[config.mk]
export PLATFORM = ihp-sg13g2
export DESIGN_NAME = lcd_bus_rx
export DESIGN_NICKNAME = d
export VERILOG_FILES = /design/src/rtl/lcd_bus_rx_pkg.sv /design/src/rtl/lcd_wr_sync.sv /design/src/rtl/lcd_bus_rx.sv
export SDC_FILE = /design/constraint.sdc
export NUM_CORES = 1
export LEC_CHECK = 0
export BUFFER_PORTS_ARGS = -buffer_cell sg13g2_buf_4
export CAP_MARGIN = 25
export CORE_AREA = 18 18 166 169
export DETAILED_ROUTE_END_ITERATION = 7
export DIE_AREA = 0 0 184 187
export PLACE_DENSITY = 0.77
export SLEW_MARGIN = 5
export SYNTH_ARGS = -nofsm -noshare
export SYNTH_HDL_FRONTEND = slang
export SYNTH_HIERARCHICAL = 1
export SYNTH_SLANG_ARGS = --single-unit
[constraint.sdc]
create_clock -name i_clk -period 2.8 [get_ports i_clk]
set_clock_uncertainty 0.15 [all_clocks]
set_input_delay 0.42 -clock i_clk [delete_from_list [all_inputs] [get_ports i_clk]]
set_output_delay 0.42 -clock i_clk [all_outputs]
set_load 0.05 [all_outputs]
[src/rtl/lcd_bus_rx_pkg.sv]
// rtl/lcd_bus_rx_pkg.sv - ILI9341 subset command codes, FSM states and helpers
package lcd_bus_rx_pkg;

    localparam logic [7:0] CMD_CASET = 8'h2A;
    localparam logic [7:0] CMD_PASET = 8'h2B;
    localparam logic [7:0] CMD_RAMWR = 8'h2C;
    localparam logic [7:0] CMD_TEOFF = 8'h34;
    localparam logic [7:0] CMD_TEON  = 8'h35;

    localparam int LCD_W_DEF = 240;
    localparam int LCD_H_DEF = 320;

    typedef enum logic [2:0] {
        ST_IDLE  = 3'd0,
        ST_CASET = 3'd1,
        ST_PASET = 3'd2,
        ST_RAMWR = 3'd3,
        ST_SKIP  = 3'd4
    } state_t;

    function automatic logic [8:0] join9(input logic [7:0] hi, input logic [7:0] lo);
        return {hi[0], lo};
    endfunction

endpackage

[src/rtl/lcd_wr_sync.sv]
// rtl/lcd_wr_sync.sv - 2-flop synchronizer for WR/RS/data with WR rising-edge strobe
module lcd_wr_sync (
    input  logic       i_clk,
    input  logic       i_reset,
    input  logic       i_lcd_wr,
    input  logic       i_lcd_rs,
    input  logic [7:0] i_lcd_data,
    output logic       o_strobe,
    output logic       o_rs,
    output logic [7:0] o_data
);

    logic       r_wr_s1, r_wr_s2, r_wr_s3;
    logic       r_rs_s1, r_rs_s2;
    logic [7:0] r_data_s1, r_data_s2;
    logic       r_strobe;
    logic       r_rs_q;
    logic [7:0] r_data_q;
    logic       w_edge;

    assign w_edge = r_wr_s2 && !r_wr_s3;

    always_ff @(posedge i_clk or posedge i_reset) begin
        if (i_reset) begin
            r_wr_s1   <= 1'b0;
            r_wr_s2   <= 1'b0;
            r_wr_s3   <= 1'b0;
            r_rs_s1   <= 1'b0;
            r_rs_s2   <= 1'b0;
            r_data_s1 <= 8'h00;
            r_data_s2 <= 8'h00;
            r_strobe  <= 1'b0;
            r_rs_q    <= 1'b0;
            r_data_q  <= 8'h00;
        end else begin
            r_wr_s1   <= i_lcd_wr;
            r_wr_s2   <= r_wr_s1;
            r_wr_s3   <= r_wr_s2;
            r_rs_s1   <= i_lcd_rs;
            r_rs_s2   <= r_rs_s1;
            r_data_s1 <= i_lcd_data;
            r_data_s2 <= r_data_s1;
            r_strobe  <= w_edge;
            // RS/data sampled from the same stage that saw WR rise
            if (w_edge) begin
                r_rs_q   <= r_rs_s2;
                r_data_q <= r_data_s2;
            end
        end
    end

    assign o_strobe = r_strobe;
    assign o_rs     = r_rs_q;
    assign o_data   = r_data_q;

endmodule

[src/rtl/lcd_bus_rx.sv]
// rtl/lcd_bus_rx.sv - 8080 LCD write-bus receiver (ILI9341 subset); tearing pulse built with LCD_BUS_RX_FMARK_EN
module lcd_bus_rx
    import lcd_bus_rx_pkg::*;
#(
    parameter int          LCD_W        = LCD_W_DEF,
    parameter int          LCD_H        = LCD_H_DEF,
    parameter logic [15:0] FMARK_PERIOD = 16'd800,
    parameter logic [15:0] FMARK_WIDTH  = 16'd8
) (
    input  logic        i_clk,
    input  logic        i_reset,
    input  logic [7:0]  i_lcd_data,
    input  logic        i_lcd_rs,
    input  logic        i_lcd_wr,
    output logic        o_lcd_fmark,
    output logic        o_cmd_valid,
    output logic [7:0]  o_cmd,
    output logic        o_pix_valid,
    output logic [8:0]  o_pix_x,
    output logic [8:0]  o_pix_y,
    output logic [15:0] o_pix_rgb
);

    localparam logic [8:0] X_MAX = 9'(LCD_W - 1);
    localparam logic [8:0] Y_MAX = 9'(LCD_H - 1);

    logic       w_strobe;
    logic       w_rs;
    logic [7:0] w_data;

    lcd_wr_sync u_sync (
        .i_clk      (i_clk),
        .i_reset    (i_reset),
        .i_lcd_wr   (i_lcd_wr),
        .i_lcd_rs   (i_lcd_rs),
        .i_lcd_data (i_lcd_data),
        .o_strobe   (w_strobe),
        .o_rs       (w_rs),
        .o_data     (w_data)
    );

    state_t      r_state;
    logic [8:0]  r_sc, r_ec, r_sp, r_ep;
    logic [8:0]  r_x, r_y;
    logic [2:0]  r_idx;
    logic [7:0]  r_hi;
    logic        r_half;
    logic [7:0]  r_pix_hi;
    logic        r_cmd_valid;
    logic [7:0]  r_cmd;
    logic        r_pix_valid;
    logic [8:0]  r_pix_x, r_pix_y;
    logic [15:0] r_pix_rgb;

    always_ff @(posedge i_clk or posedge i_reset) begin
        if (i_reset) begin
            r_state     <= ST_IDLE;
            r_sc        <= 9'd0;
            r_ec        <= X_MAX;
            r_sp        <= 9'd0;
            r_ep        <= Y_MAX;
            r_x         <= 9'd0;
            r_y         <= 9'd0;
            r_idx       <= 3'd0;
            r_hi        <= 8'h00;
            r_half      <= 1'b0;
            r_pix_hi    <= 8'h00;
            r_cmd_valid <= 1'b0;
            r_cmd       <= 8'h00;
            r_pix_valid <= 1'b0;
            r_pix_x     <= 9'd0;
            r_pix_y     <= 9'd0;
            r_pix_rgb   <= 16'h0000;
        end else begin
            r_cmd_valid <= 1'b0;
            r_pix_valid <= 1'b0;
            if (w_strobe && !w_rs) begin
                r_cmd_valid <= 1'b1;
                r_cmd       <= w_data;
                r_idx       <= 3'd0;
                r_half      <= 1'b0;
                case (w_data)
                    CMD_CASET: r_state <= ST_CASET;
                    CMD_PASET: r_state <= ST_PASET;
                    CMD_RAMWR: begin
                        r_state <= ST_RAMWR;
                        r_x     <= r_sc;
                        r_y     <= r_sp;
                    end
                    default:   r_state <= ST_SKIP;
                endcase
            end else if (w_strobe) begin
                case (r_state)
                    ST_CASET, ST_PASET: begin
                        if (r_idx < 3'd4)
                            r_idx <= r_idx + 3'd1;
                        // Each 9-bit value is committed only once its low byte lands
                        case (r_idx)
                            3'd0, 3'd2: r_hi <= w_data;
                            3'd1: begin
                                if (r_state == ST_CASET) r_sc <= join9(r_hi, w_data);
                                else                     r_sp <= join9(r_hi, w_data);
                            end
                            3'd3: begin
                                if (r_state == ST_CASET) r_ec <= join9(r_hi, w_data);
                                else                     r_ep <= join9(r_hi, w_data);
                            end
                            default: ;
                        endcase
                    end
                    ST_RAMWR: begin
                        if (!r_half) begin
                            r_pix_hi <= w_data;
                            r_half   <= 1'b1;
                        end else begin
                            r_half      <= 1'b0;
                            r_pix_valid <= 1'b1;
                            r_pix_x     <= r_x;
                            r_pix_y     <= r_y;
                            r_pix_rgb   <= {r_pix_hi, w_data};
                            if (r_x >= r_ec) begin
                                r_x <= r_sc;
                                r_y <= (r_y >= r_ep) ? r_sp : r_y + 9'd1;
                            end else begin
                                r_x <= r_x + 9'd1;
                            end
                        end
                    end
                    default: ;
                endcase
            end
        end
    end

    assign o_cmd_valid = r_cmd_valid;
    assign o_cmd       = r_cmd;
    assign o_pix_valid = r_pix_valid;
    assign o_pix_x     = r_pix_x;
    assign o_pix_y     = r_pix_y;
    assign o_pix_rgb   = r_pix_rgb;

`ifdef LCD_BUS_RX_FMARK_EN
    logic        r_te_on;
    logic [15:0] r_te_cnt;
    logic        r_fmark;

    always_ff @(posedge i_clk or posedge i_reset) begin
        if (i_reset) begin
            r_te_on  <= 1'b0;
            r_te_cnt <= 16'd0;
            r_fmark  <= 1'b0;
        end else begin
            if (w_strobe && !w_rs && w_data == CMD_TEON)  r_te_on <= 1'b1;
            if (w_strobe && !w_rs && w_data == CMD_TEOFF) r_te_on <= 1'b0;
            r_te_cnt <= (r_te_cnt >= FMARK_PERIOD - 16'd1) ? 16'd0 : r_te_cnt + 16'd1;
            r_fmark  <= r_te_on && (r_te_cnt < FMARK_WIDTH);
        end
    end

    assign o_lcd_fmark = r_fmark;
`else
    // No tearing generator; parameters only kept so both builds share one interface
    assign o_lcd_fmark = 1'b0 & |{FMARK_PERIOD, FMARK_WIDTH};
`endif

endmodule

==> results of run 1 <==
## worst max-delay path, stage by stage (launching register included)
cell and delay (ps):
dfrbpq_1 230, nand3b_1 170, nor3_2 210, buf_1 180, a21o_2 140, nand4_1 190
nand2_2 110, buf_1 170, buf_1 160, o21ai_1 70, a22oi_1 90
## power breakdown
part           internal (µW)  switching [µW]  total [µW]
Clock                   1710             736        2440
Combinational           88.7             158         247
Sequential              2880            37.3        2910
Total                   4670             931        5610
## flip-flops by register name (all words and copies together) (netlist names), 8 cells and up
signal,flops
r_pix_hi,8
r_y,9
u_sync/r_data_s2,8
o_pix_y,9
u_sync/r_data_s1,8
o_cmd,8
u_sync/o_data,8
r_x,9
r_sc,9
r_ep,9
r_sp,9
r_ec,9
o_pix_x,9
o_pix_rgb,16
## cell families after synthesis
logic type	after synthesis	synth area share, %
DFF	145	62.7
xor gates and xnor gates	6	0.769
other	1	0.0641
buffers and inverters	64	4.50
AOI/OAI and AO/OA	104	9.22
muxes	73	11.7
and+or+nand+nor	140	11.1
## layout make-up
class | instances | area [µm²] | share of cell area, %
Multi-Input combinational cell | 323 | 3710 | 26.7
Tie cell | 1 | 7.26 | 0.0523
Clock inverter | 15 | 81.6 | 0.588
Clock buffer | 49 | 1500 | 10.8
Sequential cell | 145 | 7100 | 51.1
Timing Repair Buffer | 115 | 1320 | 9.54
Inverter | 29 | 158 | 1.14
## worst paths after layout
kind | from | end | slack [ps] | cells past startpoint
setup / recovery | r_state[1] | r_y[6] | 790 | 10
hold / removal | u_sync/r_data_s1[7] | u_sync/r_data_s2[7] | 40 | 0
setup reg to reg | r_state[1] | r_y[6] | 790 | 10
hold reg to reg | u_sync/r_data_s1[7] | u_sync/r_data_s2[7] | 40 | 0
max in group asynchronous | i_reset | r_sp[4] | 1510 | 5
min in group asynchronous | i_reset | u_sync/r_data_s1[2] | 260 | 2
## per-layer routing
| metal | GRT usage, % | wire (µm) | up-vias | part of all wire, % |
|---|---|---|---|---|
| Metal5 | 0 | 28 | - | 0.15 |
| Metal4 | 0.107 | 688 | 2 | 3.6 |
| Metal2 | 21.0 | 10500 | 1996 | 55 |
| Metal3 | 11.4 | 8050 | 143 | 42 |
| Metal1 | - | - | 2245 | - |
## cells in the mapped netlist, types with 2 or more instances
cell type	count
a21o_1	11
a21oi_1	16
a221oi_1	5
a22oi_1	16
and2_1	14
and3_1	7
buf_1	22
buf_2	6
buf_4	3
buf_8	4
dfrbpq_1	145
inv_1	29
mux2_1	73
nand2_1	42
nand2b_1	7
nand3_1	13
nand3b_1	6
nand4_1	2
nor2_1	19
nor2b_1	6
nor3_1	7
nor4_1	4
o21ai_1	55
or2_1	7
xnor2_1	5
## per-stage QoR
step | std cells | total power (µW) | setup slack, ps
floorplan | 533 | 3090 | 66.8
global placement | 603 | 3170 | 968
detailed placement | 603 | 3180 | 844
CTS | 677 | 5630 | 822
global route | 677 | 5740 | 637
finish | 677 | 5610 | 793
==> out/metrics.cfg, run 1 <==
[clock_network]
cts_buffer_depth = 3
cts_resized = 0
clock_latency_ps = 360
postCtsSetupBuffers = 0
cts_inserted_buffers = 49
cts_root_buf = buf_8
hold_buffers = 10
tritoncts = done
clk_pin_slew_worst_paths_ps = 20
cts.sinks = 145
htree_levels = 5

[critical_path]
critical_path.startpoint_type = flop
critPathRequiredTime_ps = 2880
critPathKind = flop to flop
crit_fanout = 8
cp-end-kind = flop
crit_arrival_ps = 2090

[synthesis]
yosysSeqAreaShare_pct = 62.7
yosys-top-cells-area = dfrbpq_1, mux2_1, o21ai_1
yosysUniqueCellTypes = 34
ys_ff_latch = 145
synth-main-ff-cell = dfrbpq_1
synth_warnings = 4
netlist.area_leader.share_pct = 62.7
synthCells = 533
synth_fp_nets = 545
synth_area_um2 = 11300
avgSynthCellArea_um2 = 21.3
synth_top_area_cell = dfrbpq_1

[timing]
hold_ws_ps = 40.8
fanout_violations = 1
hold_viol = 0
finalCriticalPeriod_ps = 2010
fin_crit_sh_pct = 71.7
setup_viol = 0
slew_viol_final = 0
setup_tns_ps = 0
fmax_mhz = 498
slew_headroom_pct = 87.0
tightest_slew_ps = 326
rsz0062_at_grt = no

[place]
dp_hpwl_um = 13900
port_buffers = 55
place_congestion = 0.500
placed_cell_area_um2 = 12100

[drt]
num_vias = 4386
drt-wirelength-per-cell_um = 28.5
viasPerCell = 6.48
totalWireLength_um = 19300
first_pass_iters = 4
first_iter_violations = 337
ant_nets = 0
drc = 0

[grt]
grt_pass1_wl_um = 30800
grt_max_degree = 17
grt_usage_pct = 7.83
antenna_found_initial = 0
grt_pass1_vias = 4492
overflow = 0

[floorplanning]
initial_core_util_pct = 52.2
die-width_um = 184
rows = 39
io-pin-count = 57
dieArea_um2 = 34400
n_tap_cell = 0
die_h_um = 187
coreArea_um2 = 21700

[job]
cap_violations = 0

[power]
p_per_area_nw_per_um2 = 404
peakVddDrop_v = 0.00427
p_leak_uw = 0.613

[finish]
final_core_util_pct = 63.9
antenna_cells = 0
synthToLayoutAreaGrowth_pct = 22.6
drive_above_1_share_pct = 16.1
stdcell_area_um2 = 13900
fillers = 953
finalNetCount = 676
final_cell_mix = dfrbpq_1, mux2_1, o21ai_1, buf_4, buf_1
final_common_cell = dfrbpq_1

[min_path]
worstHoldPathType = flop to flop

[status]
status = complete, but fails checks
violations = max-fanout violations

Note: power is estimated with default switching activity, not from simulation.
==> inputs of run 2 (changes only) <==
- CORE_AREA: 18 18 166 169 -> 18 18 159 162
- DIE_AREA: 0 0 184 187 -> 0 0 177 180
- PLACE_DENSITY: 0.77 -> 0.81
- clock period: 2.8 -> 2.1 ns (I/O delays scaled with it)
==> out/metrics.cfg, run 2 (synthesis results as in run 1) <==
[clock_network]
cts_buffer_depth = 3  ; unchanged
htree_levels = 5  ; unchanged
cts_inserted_buffers = 49  ; unchanged
tritoncts = done  ; unchanged
cts_root_buf = buf_8  ; unchanged
cts.sinks = 145  ; unchanged
clk_pin_slew_worst_paths_ps = 20  ; about the same
clock_latency_ps = 360  ; about the same

[floorplanning]
dieArea_um2 = 31900  ; was 34400 µm²
n_tap_cell = 0  ; unchanged
io-pin-count = 57  ; unchanged
coreArea_um2 = 19700  ; was 21700 µm²
initial_core_util_pct = 57.6  ; was 52.2%
rows = 37  ; was 39
die-width_um = 177  ; was 184 µm
die_h_um = 180  ; was 187 µm

[critical_path]
crit_fanout = 8  ; unchanged
crit_arrival_ps = 1870  ; was 2090 ps
max_stage_delay_ps = 230  ; about the same
critPathRequiredTime_ps = 2170  ; was 2880 ps
critical_path.startpoint_type = flop  ; unchanged
setup.worst_path.start = u_sync/o_rs  ; was r_state[1]
crit_end = r_y[5]  ; was r_y[6]
slowest_stage = nand2b_1  ; was dfrbpq_1
ff2ff_setup_slack_ps = 310  ; was 790 ps
critPathKind = flop to flop  ; unchanged
crit_path_cell_trace = nand2b_1 > nor3_1 > a21o_2 > nand4_1 > nand2_2 > buf_1 > nor2_1 > a221oi_1  ; was nand3b_1 > nor3_2 > buf_1 > a21o_2 > nand4_1 > nand2_2 > buf_1 > buf_1 > o21ai_1 > a22oi_1
cp-end-kind = flop  ; unchanged
rr_worst_depth = 8  ; was 10
timing.rr.end = r_y[5]  ; was r_y[6]
reg2reg_from = u_sync/o_rs  ; was r_state[1]

[finish]
final_core_util_pct = 70.8  ; was 63.9%
finalNetCount = 681  ; was 676
stdcell_area_um2 = 13900  ; about the same
final_cell_mix = dfrbpq_1, mux2_1, o21ai_1, buf_4, buf_1  ; unchanged
drive_above_1_share_pct = 16.1  ; about the same
fin_cells = 682  ; was 677
largest_register_ffs = 16  ; unchanged
antenna_cells = 0  ; unchanged
synthToLayoutAreaGrowth_pct = 22.9  ; was 22.6%
final_common_cell = dfrbpq_1  ; unchanged

[grt]
antenna_found_initial = 0  ; unchanged
grt_pass1_vias = 4431  ; was 4492
grt_usage_pct = 8.27  ; was 7.83%
grt_max_degree = 17  ; unchanged
overflow = 0  ; unchanged
grt_pass1_wl_um = 30700  ; was 30800 µm

[place]
port_buffers = 55  ; unchanged
placed_cell_area_um2 = 12200  ; was 12100 µm²
place_congestion = 0.474  ; was 0.500
dp_hpwl_um = 13700  ; was 13900 µm
placedCellCount = 608  ; was 603

[power]
p_leak_uw = 0.484  ; was 0.613 µW
p_per_area_nw_per_um2 = 535  ; was 404 nW/µm²
peakVddDrop_v = 0.00605  ; was 0.00427 V

[timing]
setup_tns_ps = 0  ; unchanged
tightest_slew_ps = 324  ; was 326 ps
finalCriticalPeriod_ps = 1790  ; was 2010 ps
rsz0062_at_grt = no  ; unchanged
hold_ws_ps = 40.4  ; was 40.8 ps
slew_headroom_pct = 87.1  ; was 87.0%
hold_viol = 0  ; unchanged
slew_viol_final = 0  ; unchanged
fmax_mhz = 558  ; was 498 MHz
fanout_violations = 1  ; unchanged
setup_viol = 0  ; unchanged
fin_crit_sh_pct = 85.4  ; was 71.7%

[drt]
totalWireLength_um = 19000  ; was 19300 µm
drt-wirelength-per-cell_um = 27.9  ; was 28.5 µm
first_pass_iters = 4  ; unchanged
viasPerCell = 6.48  ; about the same
num_vias = 4420  ; was 4386
drc = 0  ; unchanged
ant_nets = 0  ; unchanged
first_iter_violations = 284  ; was 337

[status]
status = complete, but fails checks  ; unchanged
violations = max-fanout violations  ; unchanged

[job]
cap_violations = 0  ; unchanged

[min_path]
worstHoldPathType = flop to flop  ; unchanged

-- run 2: changes by cell type in the layout (fill, tap and decap cells not counted), sizes merged --
cell | before | now
buf | 154 | 159
-- run 2: worst min path at each step --
stage	startpoint	end	slack [ps]	cells past startpoint
CTS	u_sync/r_data_s1[4]	u_sync/r_data_s2[4]	40	0
global placement	u_sync/r_data_s1[6]	u_sync/r_data_s2[6]	30	0
floorplan	u_sync/r_data_s1[0]	u_sync/r_data_s2[0]	30	0
global route	u_sync/r_data_s1[4]	u_sync/r_data_s2[4]	40	0
detailed placement	u_sync/r_data_s1[1]	u_sync/r_data_s2[1]	30	0
finish	u_sync/r_data_s1[4]	u_sync/r_data_s2[4]	40	0
-- run 2: power by group --
| part | internal [µW] | switching [µW] |
|---|---|---|
| registers | 3840 | 37.4 |
| clock network | 2280 | 961 |
| logic | 122 | 225 |
| total | 6230 | 1220 |
-- run 2: metrics by stage --
stage	setup WS, ps	total power (µW)
6_report	307	7460
5_1_grt	177	7660
4_1_cts	325	7500
3_5_place_dp	356	4240
3_3_place_gp	477	4230
2_1_floorplan	428	4110
-- run 2: layout make-up --
| cell class | count | area [µm²] |
|---|---|---|
| Multi-Input combinational cell | 323 | 3710 |
| Clock buffer | 49 | 1500 |
| Sequential cell | 145 | 7100 |
| Clock inverter | 15 | 81.6 |
| Timing Repair Buffer | 120 | 1360 |
| Inverter | 29 | 160 |
| Tie cell | 1 | 7.26 |
| Fill cell | 795 | 5740 |
-- run 2: critical path: cells and delay by family (launching register included) --
kind,cells,cell delay (ps)
buffers and inverters,1,170
AO/OA/AOI/OAI,2,280
AND/OR/NAND/NOR,5,860
flip-flops,1,210
-- run 2: timing repair --
item	in CTS	in global routing
endpoints found under the setup margin	0	0
setup buffers	0	0
gates resized for setup	0	0
hold buffers	10	0
endpoints found under the hold margin	10	0
-- run 2: per-layer routing --
| layer | GRT usage (%) | up-vias | routed length (µm) | share of wire, % |
|---|---|---|---|---|
| Metal5 | 0 | - | 5 | 0.026 |
| Metal4 | 0.331 | 2 | 969 | 5.1 |
| Metal3 | 12.2 | 168 | 7790 | 41 |
| Metal2 | 21.5 | 1988 | 10300 | 54 |
| Metal1 | - | 2262 | - | - |
